## config.mk

```make
export PLATFORM = ihp-sg13g2
export DESIGN_NAME = vga_timing_driver
export DESIGN_NICKNAME = d
export VERILOG_FILES = /design/src/rtl/vga_timing_driver.sv
export SDC_FILE = /design/constraint.sdc
export NUM_CORES = 1
export LEC_CHECK = 0
export ABC_AREA = 1
export BUFFER_PORTS_ARGS = -buffer_cell sg13g2_buf_1
export CORE_MARGIN = 22
export CORE_UTILIZATION = 47
export DETAILED_ROUTE_END_ITERATION = 12
export PLACE_DENSITY = 0.79
export SKIP_CTS_REPAIR_TIMING = 1
export SYNTH_ARGS = -nofsm -noshare
export SYNTH_HDL_FRONTEND = slang
export SYNTH_SLANG_ARGS = --single-unit
```

## constraint.sdc

```tcl
create_clock -name VGA_CLK -period 1.1 [get_ports VGA_CLK]
set_clock_uncertainty 0.2 [all_clocks]
set_input_delay 0.22 -clock VGA_CLK [delete_from_list [all_inputs] [get_ports VGA_CLK]]
set_output_delay 0.22 -clock VGA_CLK [all_outputs]
set_load 0.01 [all_outputs]
```

## src/rtl/vga_timing_driver.sv

```systemverilog
// 640x480@60 VGA timing generator with downscaled (4x4 block) pixel coordinates.
// Sync and blank are delayed to line up with the color returned by the pixel pipeline.
module vga_timing_driver #(
    parameter int H_VISIBLE  = 640,
    parameter int H_FP       = 16,
    parameter int H_SYNC     = 96,
    parameter int H_BP       = 48,
    parameter int V_VISIBLE  = 480,
    parameter int V_FP       = 10,
    parameter int V_SYNC     = 2,
    parameter int V_BP       = 33,
    parameter int PIPE_DELAY = 2
) (
    input  logic       VGA_CLK,
    input  logic       reset,
    input  logic [2:0] color,
    output logic [7:0] xvga,
    output logic [6:0] yvga,
    output logic       VGA_HS,
    output logic       VGA_VS,
    output logic       VGA_BLANK_N,
    output logic [7:0] VGA_R,
    output logic [7:0] VGA_G,
    output logic [7:0] VGA_B,
    output logic       frame_tick
);

    localparam int H_TOTAL = H_VISIBLE + H_FP + H_SYNC + H_BP;
    localparam int V_TOTAL = V_VISIBLE + V_FP + V_SYNC + V_BP;

    localparam logic [9:0] H_LAST     = 10'(H_TOTAL - 1);
    localparam logic [9:0] V_LAST     = 10'(V_TOTAL - 1);
    localparam logic [9:0] H_VIS      = 10'(H_VISIBLE);
    localparam logic [9:0] V_VIS      = 10'(V_VISIBLE);
    localparam logic [9:0] H_SS       = 10'(H_VISIBLE + H_FP);
    localparam logic [9:0] H_SE       = 10'(H_VISIBLE + H_FP + H_SYNC);
    localparam logic [9:0] V_SS       = 10'(V_VISIBLE + V_FP);
    localparam logic [9:0] V_SE       = 10'(V_VISIBLE + V_FP + V_SYNC);

    logic [9:0] hcount;
    logic [9:0] vcount;
    logic       h_vis;
    logic       v_vis;
    logic       active;
    logic       hs_n;
    logic       vs_n;

    logic [PIPE_DELAY-1:0] active_pipe;
    logic [PIPE_DELAY-1:0] hs_pipe;
    logic [PIPE_DELAY-1:0] vs_pipe;
    logic                  active_d;

    // NOTE: sequential state uses non-blocking assignments so every register samples pre-edge values.
    always_ff @(posedge VGA_CLK) begin
        if (reset) begin
            hcount <= '0;
            vcount <= '0;
        end else if (hcount == H_LAST) begin
            hcount <= '0;
            vcount <= (vcount == V_LAST) ? 10'd0 : vcount + 10'd1;
        end else begin
            hcount <= hcount + 10'd1;
        end
    end

    // NOTE: always_comb assigns every output on every path, so no latch can be inferred.
    always_comb begin
        h_vis  = hcount < H_VIS;
        v_vis  = vcount < V_VIS;
        active = h_vis && v_vis;
        hs_n   = !((hcount >= H_SS) && (hcount < H_SE));
        vs_n   = !((vcount >= V_SS) && (vcount < V_SE));
        xvga   = h_vis ? hcount[9:2] : 8'd0;
        yvga   = v_vis ? vcount[8:2] : 7'd0;
    end

    // NOTE: the delay line is reset to idle so no pre-reset timing or color leaks to the pins.
    always_ff @(posedge VGA_CLK) begin
        if (reset) begin
            active_pipe <= '0;
            hs_pipe     <= '1;
            vs_pipe     <= '1;
        end else begin
            active_pipe[0] <= active;
            hs_pipe[0]     <= hs_n;
            vs_pipe[0]     <= vs_n;
            for (int i = 1; i < PIPE_DELAY; i++) begin
                active_pipe[i] <= active_pipe[i-1];
                hs_pipe[i]     <= hs_pipe[i-1];
                vs_pipe[i]     <= vs_pipe[i-1];
            end
        end
    end

    assign active_d = active_pipe[PIPE_DELAY-1];

    // Color is gated by the delayed active, so blanking never shows the input.
    always_ff @(posedge VGA_CLK) begin
        if (reset) begin
            VGA_HS      <= 1'b1;
            VGA_VS      <= 1'b1;
            VGA_BLANK_N <= 1'b0;
            VGA_R       <= 8'h00;
            VGA_G       <= 8'h00;
            VGA_B       <= 8'h00;
            frame_tick  <= 1'b0;
        end else begin
            VGA_HS      <= hs_pipe[PIPE_DELAY-1];
            VGA_VS      <= vs_pipe[PIPE_DELAY-1];
            VGA_BLANK_N <= active_d;
            VGA_R       <= active_d ? {8{color[2]}} : 8'h00;
            VGA_G       <= active_d ? {8{color[1]}} : 8'h00;
            VGA_B       <= active_d ? {8{color[0]}} : 8'h00;
            frame_tick  <= (hcount == 10'd0) && (vcount == V_VIS);
        end
    end

endmodule
```

After elaboration in Yosys (flattened, before gate mapping):

Index checks and enable logic that the tools add are counted.

* bits in registers: 33

* $add $sub $neg: 2
* order comparisons: 6
* equality and inequality tests: 3
* muxes and demuxes: 3
* bitwise gates (word level): 1
* reductions and logical operators: 9

Operators by type and width (number)
* 10-bit by 1-bit adder with 10-bit output, second input constant: 2
* 10-bit == test, second input constant: 2
* 10-bit less-than comparator, second input constant: 2
* 10-bit by 9-bit less-than comparator with 1-bit output, second input constant: 2
* 10-bit by 9-bit == test with 1-bit output, second input constant: 1
* 10-bit >= comparator, second input constant: 1
* 10-bit by 9-bit >= comparator with 1-bit output, second input constant: 1
* 10-bit logical NOT: 1
* 10-bit 2-to-1 mux: 1
* 8-bit 2-to-1 mux: 1
* 7-bit 2-to-1 mux: 1
* 1-bit logical AND: 4
* 2-bit OR reduction: 2
* 1-bit logical NOT: 2
* 1-bit NOT: 1

Depth between registers and ports, before layout:

Gate-level depths: netlist (run 1).

* depth after elaboration: 3
* gate-level depth with buffers: 9
* gate-level depth less buffers: 9

Worst setup path after synthesis (run 1):

No wires, ideal clock.

* path kind: reg2reg
* from: register hcount[0]
* to: register vcount[9]
* library setup time: 0.118 ns
* data arrival time: 0.901 ns
* setup slack: -0.118 ns
* stages on the path, launching flop included: 10
* clock period less this slack: 1.218 ns
* cell sequence: dfrbpq_1 > nand2_2 > nor2b_2 > nand3_1 > nor2_2 > inv_4 > nand2_2 > nand2_2 > nand2_1 > nor2b_1

* longest elaborated chain between the ends: 1

RTL lines
* start: declaration: RTL line 40 `logic [9:0] hcount;`
* start signal: assignment: RTL line 62 `hcount <= hcount + 10'd1;`
* 10-bit == test: RTL line 58 `end else if (hcount == H_LAST) begin`
* end signal: assignment: RTL line 60 `vcount <= (vcount == V_LAST) ? 10'd0 : vcount + 10'd1;`
* end: declaration: RTL line 41 `logic [9:0] vcount;`

No other way between the ends.
A chain may end at the register's enable or synchronous reset.

Worst setup path after layout (run 1):

* from: register vcount[5]
* to: output yvga[0]

* longest elaborated chain between the ends: 2

RTL lines
* 10-bit by 9-bit less-than comparator with 1-bit output: RTL line 69 `v_vis = vcount < V_VIS;`
* 7-bit 2-to-1 mux: RTL line 74 `yvga = v_vis ? vcount[8:2] : 7'd0;`
* end: declaration: RTL line 18 `output logic [6:0] yvga,`

No other way between the ends.

==> results.yml, run 1 <==
pwr:
  p_clk_share_pct: 26.6
  power_switching_uw: 369
  pwr-share-seq_pct: 69.0
  switching_share_pct: 15.8
  ir_drop_mv: 6.47
  p_comb_share_pct: 4.4
  leakagePower_uw: 0.123
  pwr_density_cell_nw_per_um2: 524
  power.total_uw: 2340
  internal-power_uw: 1970
detailed_routing:
  drc_errors: 0
  vias: 1686
  routed_wl_microns: 7050
  drtIter0Drc: 112
  metal4_wirelength_microns: 356
  ant_nets: 0
  wl_metal3_microns: 3040
  wl_per_cell_microns: 20.6
  first_pass_iters: 4
  vias_per_cell: 4.93
  wl_metal2_microns: 3620
layout:
  syn_to_final_growth_pct: 50.6
  layout_common_cells: "buf_1 (80), tiehi (33), inv_1 (25)"
  final_area_sq_um: 4460
  layout_commonest_cell: "buf_1"
  fin_util_pct: 74.5
  nets: 342
  drive_above_1_share_pct: 30.1
  final_cells: 342
  diodes: 0
clocking:
  cts_tree: "built"
  root_buffer: "buf_4"
  clkTransAtPathRegs_ps: 40
  cts.sinks: 33
  clk_path_buf_depth: 2
  numCtsBuffers: 9
  htreeDepth: 3
  clk_latency_ps: 220
placement:
  dp_cells: 312
  place_congestion: 0.611
  place_ws_ps: -120
  io_buffers: 47
  dp_hpwl_microns: 5060
  placed_cell_area_sq_um: 3820
critical_path:
  worstSetupEndpointType: "primary output"
  critPathLaunchType: "register"
  cp.arrival_ps: 900
  crit_required_ps: 680
  crit_type: "register to primary output"
  critPathMaxFanout: 7
floorplanning:
  rows: 20
  initial_core_util_pct: 49.5
  dieArea_sq_um: 15200
  die_w_microns: 123
  n_tap_cell: 0
  die_h_microns: 123
  core-area_sq_um: 5990
  ioPinCount: 48
sta:
  hold_viol: 0
  max_freq_mhz: 760
  fin_crit_sh_pct: 120
  final.min_clock_period_ps: 1320
  setup_violations: 34
  tightestPinTransition_ps: 255
  slew_viol_final: 0
  drv_fanout: 0
  rsz0062_at_grt: "yes"
  relSlewSlack_pct: 89.8
  setup_ws_ps: -215
grt:
  grt.overflow.total: 0
  grt_pass1_vias: 1565
  grt_pass1_wl_microns: 9710
  grtUsageTotal_pct: 5.77
  antenna_found_initial: 0
  grt_max_degree: 9
yosys:
  postSynthAreaPerCell_sq_um: 14.7
  synth.ff_latch_count: 33
  yosysWarnings: 1
  syn_area_sq_um: 2960
  yosysSeqAreaShare_pct: 54.6
  syn_inst: 202
  ys_types: 22
worst_hold_path:
  hold_class: "register to register"
flow_run:
  cap_viol_max_count: 0
outcome:
  violations: "negative setup slack"
  status: "complete, but fails checks"
==> layout make-up <==
| type | instances | area [sq um] |
|---|---|---|
| timing repair buffer | 115 | 1040 |
| fill | 279 | 1530 |
| tie | 33 | 240 |
| clock inverter | 7 | 38.1 |
| inverter | 25 | 167 |
| clock buffer | 9 | 131 |
| multi-input combinational | 120 | 1200 |
| sequential | 33 | 1640 |
==> worst paths after layout <==
| check | start | to | slack, ps | depth (start not counted) |
|---|---|---|---|---|
| max | vcount[5] | yvga[0] | -220 | 5 |
| min | active_pipe[0] | active_pipe[1] | 70 | 1 |
| max reg2reg | hcount[1] | vcount[4] | -200 | 9 |
| min reg2reg | active_pipe[0] | active_pipe[1] | 70 | 1 |
==> critical path: stages, from the launching register on <==
cell      delay, ps
dfrbpq_2        200
nand2_2          60
o21ai_1         130
buf_4           160
nor2_1           50
buf_2            90
==> layer usage <==
metal	up-vias	GRT usage, %	share of wire, %
Metal1	893	-	-
Metal2	719	14.6	51
Metal3	70	9.12	43
Metal4	4	0	5.0
Metal5	-	0	0.55
==> cell families after synthesis <==
logic type | after synthesis | share of synthesized area [%]
xor+xnor | 2 | 0.980
buf+inv | 48 | 10.5
other cells | 1 | 0.245
compound gates | 11 | 3.37
flops | 33 | 54.6
simple gates | 107 | 30.3
==> through the flow <==
step	hold slack, ps	TNS [ps]
floorplan	43.2	-1100
global placement	47.2	-586
detailed placement	51.6	-1520
CTS	-58.8	-5390
global route	81.6	-7010
finish	71.2	-4700
==> cells in the mapped netlist (all sizes together) <==
cell type / number / share of area (%)
a21oi: 7 / 2.1
and2: 3 / 0.92
and3: 1 / 0.43
buf: 23 / 5.6
dfrbpq: 33 / 55
inv: 25 / 4.8
nand2: 27 / 7.1
nand2b: 6 / 1.8
nand3: 5 / 1.5
nand4: 3 / 1.1
nor2: 35 / 8.7
nor2b: 5 / 1.7
nor3: 17 / 5.2
nor4: 5 / 1.8
o21ai: 4 / 1.2
tiehi: 1 / 0.25
xnor2: 2 / 0.98
==> power groups by stage <==
stage	clock (uW)	combinational, uW	sequential, uW
after floorplan	0	48.2	1630
after global placement	0	82.0	1630
after detailed placement	0	84.3	1630
after CTS	629	84.7	1610
after global routing	688	113	1610
final	621	103	1610
==> flip-flops by register name, summed over array words and instances, names as in the netlist <==
name / cells
VGA_BLANK_N: 1
VGA_HS: 1
frame_tick: 1
vcount: 10
active_pipe: 2
VGA_B: 1
VGA_R: 1
hcount: 10
VGA_VS: 1
VGA_G: 1
hs_pipe: 2
vs_pipe: 2
Power figures use the tool's default switching activity.
==> inputs of run 2 (changes only) <==
--- a/config.mk
+++ b/config.mk
@@ -6,12 +6,14 @@
 export NUM_CORES = 1
 export LEC_CHECK = 0
 export ABC_AREA = 1
-export BUFFER_PORTS_ARGS = -buffer_cell sg13g2_buf_1
 export CORE_MARGIN = 22
-export CORE_UTILIZATION = 47
+export CORE_UTILIZATION = 55
 export DETAILED_ROUTE_END_ITERATION = 12
-export PLACE_DENSITY = 0.79
+export DONT_BUFFER_PORTS = 1
+export PLACE_DENSITY = 0.8
+export SETUP_SLACK_MARGIN = 0.1
 export SKIP_CTS_REPAIR_TIMING = 1
+export SKIP_LAST_GASP = 1
 export SYNTH_ARGS = -nofsm -noshare
 export SYNTH_HDL_FRONTEND = slang
 export SYNTH_SLANG_ARGS = --single-unit
==> run 2 against run 1 <==
  * The run still ends with negative setup slack unresolved
  * Sequential power barely moved
  * Core utilization increased by 5.3 points
  * Final cell count is 13% lower
  * Power fell by 0.60%
  * Critical path depth fell by 1
  * Critical path type unchanged
==> results.yml, run 2 (synthesis results as in run 1) <==
detailed_routing:
  metal4_wirelength_microns: 465
  vias: 1608
  vias_per_cell: 5.38
  first_pass_iters: 4
  wl_metal3_microns: 2530
  drc_errors: 0
  routed_wl_microns: 6590
  wl_per_cell_microns: 22.1
  ant_nets: 0
  drtIter0Drc: 143
  wl_metal2_microns: 3600
placement:
  place_ws_ps: -126
  place_congestion: 0.507
  dp_hpwl_microns: 4050
  io_buffers: 0
  dp_cells: 261
floorplanning:
  initial_core_util_pct: 56.5
  core-area_sq_um: 5240
  die_h_microns: 117
  die_w_microns: 117
  ioPinCount: 48
  n_tap_cell: 0
  dieArea_sq_um: 13800
  rows: 19
flow_run:
  cap_viol_max_count: 0
pwr:
  ir_drop_mv: 7.75
  leakagePower_uw: 0.0974
  pwr_density_cell_nw_per_um2: 556
  power.total_uw: 2320
worst_hold_path:
  hp-start: "active_pipe[0]"
  worstHoldEndpoint: "active_pipe[1]"
  hold_class: "register to register"
  worstHoldPathCells: 1
critical_path:
  critPathMaxFanout: 7
  cp_top_family: "flip-flops"
  crit_chain: "nand2_2 -> o21ai_1 -> buf_4 -> nor2_2"
  cp.arrival_ps: 850
  crit_type: "register to primary output"
  critPathLaunchType: "register"
  reg2reg_to: "vcount[4]"
  r2r_cells: 9
  worstSetupEndpointType: "primary output"
  critPathSlowestCell: "dfrbpq_2"
  timing.rr.start: "hcount[0]"
  slowest_delay_ps: 200
  crit_buf_inv: 1
  rrSetupSlack_ps: -170
  crit_required_ps: 680
layout:
  nFillCells: 203
  final_cells: 299
  drive_above_1_share_pct: 32.4
  nets: 299
  layout_commonest_cell: "buf_1"
  diodes: 0
  reg_top3: "hcount: 10 flops, vcount: 10 flops"
  layout_common_cells: "buf_1 (47), tiehi (33), dfrbpq_1 (24)"
  fin_util_pct: 79.8
  syn_to_final_growth_pct: 41.2
clocking:
  clk_latency_ps: 230
  root_buffer: "buf_4"
  cts.sinks: 33
  cts_tree: "built"
  clk_path_buf_depth: 2
  clkTransAtPathRegs_ps: 40
  numCtsBuffers: 9
  htreeDepth: 3
sta:
  rsz0062_at_grt: "yes"
  fin_crit_sh_pct: 116
  relSlewSlack_pct: 92.0
  slew_viol_final: 0
  drv_fanout: 0
  hold_viol: 0
  final.min_clock_period_ps: 1270
  tightestPinTransition_ps: 201
  max_freq_mhz: 787
  setup_violations: 38
  setup_ws_ps: -171
grt:
  grtUsageTotal_pct: 5.50
  grt_pass1_wl_microns: 8180
  antenna_found_initial: 0
  grt_pass1_vias: 1392
  grt.overflow.total: 0
  grt_max_degree: 9
outcome:
  violations: "negative setup slack"
  status: "complete, but fails checks"
[run 2: changes by cell type in the layout (fill, tap and decap cells not counted), sizes merged]
| cell | delta |
|---|---|
| dlygate4sd3 | +1 |
| buf | -44 |
[run 2: worst max path at each step]
| stage | startpoint | end | slack [ps] | cells after the start |
|---|---|---|---|---|
| after global routing | vcount[6] | yvga[2] | -230 | 4 |
| after floorplan | hcount[0] | vcount[9] | -120 | 9 |
| after CTS | vcount[7] | yvga[6] | -380 | 4 |
| final | vcount[6] | yvga[6] | -170 | 4 |
| after global placement | vcount[5] | yvga[2] | -110 | 4 |
| after detailed placement | vcount[7] | yvga[6] | -130 | 4 |
[run 2: per-layer routing]
layer   GRT usage [%]  vias to the layer above  share of wire (%)
Metal3           8.35                       82                 38
Metal2           14.4                      721                 55
Metal5              0                        -              0.076
Metal1              -                      803                  -
Metal4         0.0346                        2                7.1
[run 2: cell type report]
class / instances / area (sq um) / area share (%)
sequential: 33 / 1630 / 39.1
multi-input combinational: 120 / 1240 / 29.7
timing repair buffer: 72 / 719 / 17.2
tie: 33 / 240 / 5.73
inverter: 25 / 178 / 4.25
clock inverter: 7 / 38.1 / 0.911
clock buffer: 9 / 131 / 3.13
[run 2: power by group]
| group | switching, uW | internal, uW |
|---|---|---|
| combinational | 49.5 | 30.7 |
| sequential | 10.0 | 1610 |
| clock | 307 | 318 |
| total | 366 | 1960 |
[run 2: per-stage QoR]
step | area, sq um | hold WS (ps) | TNS (ps)
after CTS | 3600 | -156 | -5500
final | 4180 | 64.3 | -4700
after floorplan | 3200 | 43.2 | -1100
after global placement | 3430 | 45.2 | -1160
after detailed placement | 3430 | 50.7 | -1760
after global routing | 4180 | 77.8 | -6730
==> inputs of run 3 (changes only) <==
==> constraint.sdc (replaced) <==
create_clock -name VGA_CLK -period 1.1 [get_ports VGA_CLK]
set_clock_uncertainty 0.2 [all_clocks]
set_input_delay 0.055 -clock VGA_CLK [delete_from_list [all_inputs] [get_ports VGA_CLK]]
set_output_delay 0.055 -clock VGA_CLK [all_outputs]
set_load 0.01 [all_outputs]
==> run 3 against run 2 <==
  * The flow finishes with violations (negative hold slack, negative setup slack)
  * Count of clock-buffer cells in the layout unchanged
  * Critical path depth grew 6
  * Maximum frequency fell by 1.6%
  * Sequential share of layout area increased by 0.92 points
  * Clock power shrank 3.4%
  * Worst hold slack lost 370 ps
  * Register-to-register slack lost 20 ps
  * Sequential cell count stayed put
  * Final cell count fell by 2.0%
  * First-iteration DRC count shrank 8.4%
  * Setup slack worse by 21 ps
  * Combinational power shrank 4.5%
  * Critical path type is now register to register
==> results.yml, run 3 (synthesis results as in run 1) <==
critical_path:
  crit_top_cell: "nand2_2"
  rrSetupSlack_ps: -190
  critPathMaxFanout: 7
  crit_end: "vcount[9]"
  cp-startpoint: "hcount[1]"
  slowest_delay_ps: 200
  timing.rr.start: "hcount[1]"
  crit_type: "register to register"
  critPathSlowestCell: "dfrbpq_2"
  worstSetupEndpointType: "register"
  critPathLaunchType: "register"
  crit_required_ps: 1010
  reg2reg_to: "vcount[9]"
  cp.arrival_ps: 1200
  r2r_cells: 10
  crit_chain: "nand2_2 -> nor2b_2 -> nand3_1 -> nor2_2 -> buf_8 -> inv_4 -> nand2_2 -> nand2_2 -> nand2_1 -> nor2b_1"
floorplanning:
  n_tap_cell: 0
  die_w_microns: 117
  initial_core_util_pct: 56.5
  core-area_sq_um: 5240
  die_h_microns: 117
  rows: 19
  dieArea_sq_um: 13800
  ioPinCount: 48
detailed_routing:
  wl_metal2_microns: 3380
  vias_per_cell: 5.22
  ant_nets: 0
  wl_metal3_microns: 2370
  drtIter0Drc: 131
  vias: 1529
  top_layer: "Metal4"
  routed_wl_microns: 6280
  metal4_wirelength_microns: 533
  first_pass_iters: 4
  drc_errors: 0
  wl_per_cell_microns: 21.4
outcome:
  status: "complete, but fails checks"
  violations: "negative hold slack, negative setup slack"
layout:
  drive_above_1_share_pct: 27.0
  layout_common_cells: "buf_1 (47), tiehi (33), dfrbpq_1 (26)"
  diodes: 0
  final_area_sq_um: 4080
  reg_top3: "hcount: 10 flops, vcount: 10 flops"
  syn_to_final_growth_pct: 37.6
  fin_util_pct: 77.8
  nets: 293
  layout_commonest_cell: "buf_1"
placement:
  placed_cell_area_sq_um: 3400
  dp_hpwl_microns: 4070
  io_buffers: 0
  place_ws_ps: -109
  place_congestion: 0.505
pwr:
  power_switching_uw: 343
  internal-power_uw: 1960
  pwr-share-seq_pct: 70.4
  switching_share_pct: 14.9
  p_comb_share_pct: 3.3
  pwr_density_cell_nw_per_um2: 565
  ir_drop_mv: 4.55
  power.total_uw: 2300
  leakagePower_uw: 0.104
  p_clk_share_pct: 26.3
grt:
  grt_pass1_vias: 1433
  grt.overflow.total: 0
  grt_max_degree: 9
  antenna_found_initial: 0
  grt_pass1_wl_microns: 8410
  grtUsageTotal_pct: 5.60
sta:
  max_freq_mhz: 774
  slew_viol_final: 0
  fin_crit_sh_pct: 117
  tightestPinTransition_ps: 349
  final.min_clock_period_ps: 1290
  hold_viol: 23
  setup_violations: 32
  fin_setup_tns_ps: -3260
  relSlewSlack_pct: 86.1
  setup_ws_ps: -192
  whs_ps: -306
  drv_fanout: 0
  rsz0062_at_grt: "yes"
clocking:
  clk_latency_ps: 220
  cts_tree: "built"
  root_buffer: "buf_4"
  clk_path_buf_depth: 2
  numCtsBuffers: 9
  cts.sinks: 33
  htreeDepth: 3
  clkTransAtPathRegs_ps: 40
flow_run:
  cap_viol_max_count: 0
worst_hold_path:
  hold_class: "primary input to register"
[run 3: cell count changes in the layout (fill, tap and decap cells not counted), sizes merged]
cell,previous run,this run
buf,77,69
dlygate4sd3,4,6
[run 3: worst max-delay path, delay by kind of cell, from the launching register on]
kind	cells	cell delay, ps
buffers and inverters	2	140
AND/OR/NAND/NOR	8	640
flip-flops	1	200
[run 3: through the flow]
step                hold slack (ps)  instances
floorplan                     -92.2        234
global placement              -87.5        257
detailed placement            -87.7        257
CTS                            -322        273
global route                   -328        293
finish                         -306        293
[run 3: how the worst min path moves through the flow]
stage / start / depth (start not counted) / endpoint / slack, ps
after floorplan: reset / 1 / active_pipe[1] / -90
after global placement: reset / 1 / active_pipe[1] / -90
after detailed placement: reset / 1 / active_pipe[1] / -90
after CTS: reset / 1 / active_pipe[1] / -320
after global routing: reset / 1 / active_pipe[0] / -330
final: reset / 1 / hcount[3] / -310
[run 3: layout make-up]
| class | count | area [sq um] |
|---|---|---|
| Sequential cell | 33 | 1630 |
| Multi-Input combinational cell | 120 | 1210 |
| Fill cell | 195 | 1160 |
| Timing Repair Buffer | 66 | 664 |
| Tie cell | 33 | 240 |
| Inverter | 25 | 160 |
| Clock buffer | 9 | 131 |
| Clock inverter | 7 | 38.1 |
[run 3: power by group through the flow]
stage	sequential [uW]	combinational (uW)	clock [uW]
2_1_floorplan	1630	48.2	0
3_3_place_gp	1630	52.7	0
3_5_place_dp	1640	53.4	0
4_1_cts	1620	53.6	624
5_1_grt	1620	85.0	680
6_report	1620	76.6	604
[run 3: per-layer routing]
layer | vias to the layer above | GRT usage [%]
Metal3 | 81 | 8.50
Metal1 | 794 | -
Metal5 | - | 0
Metal2 | 654 | 14.7
Metal4 | 0 | 0
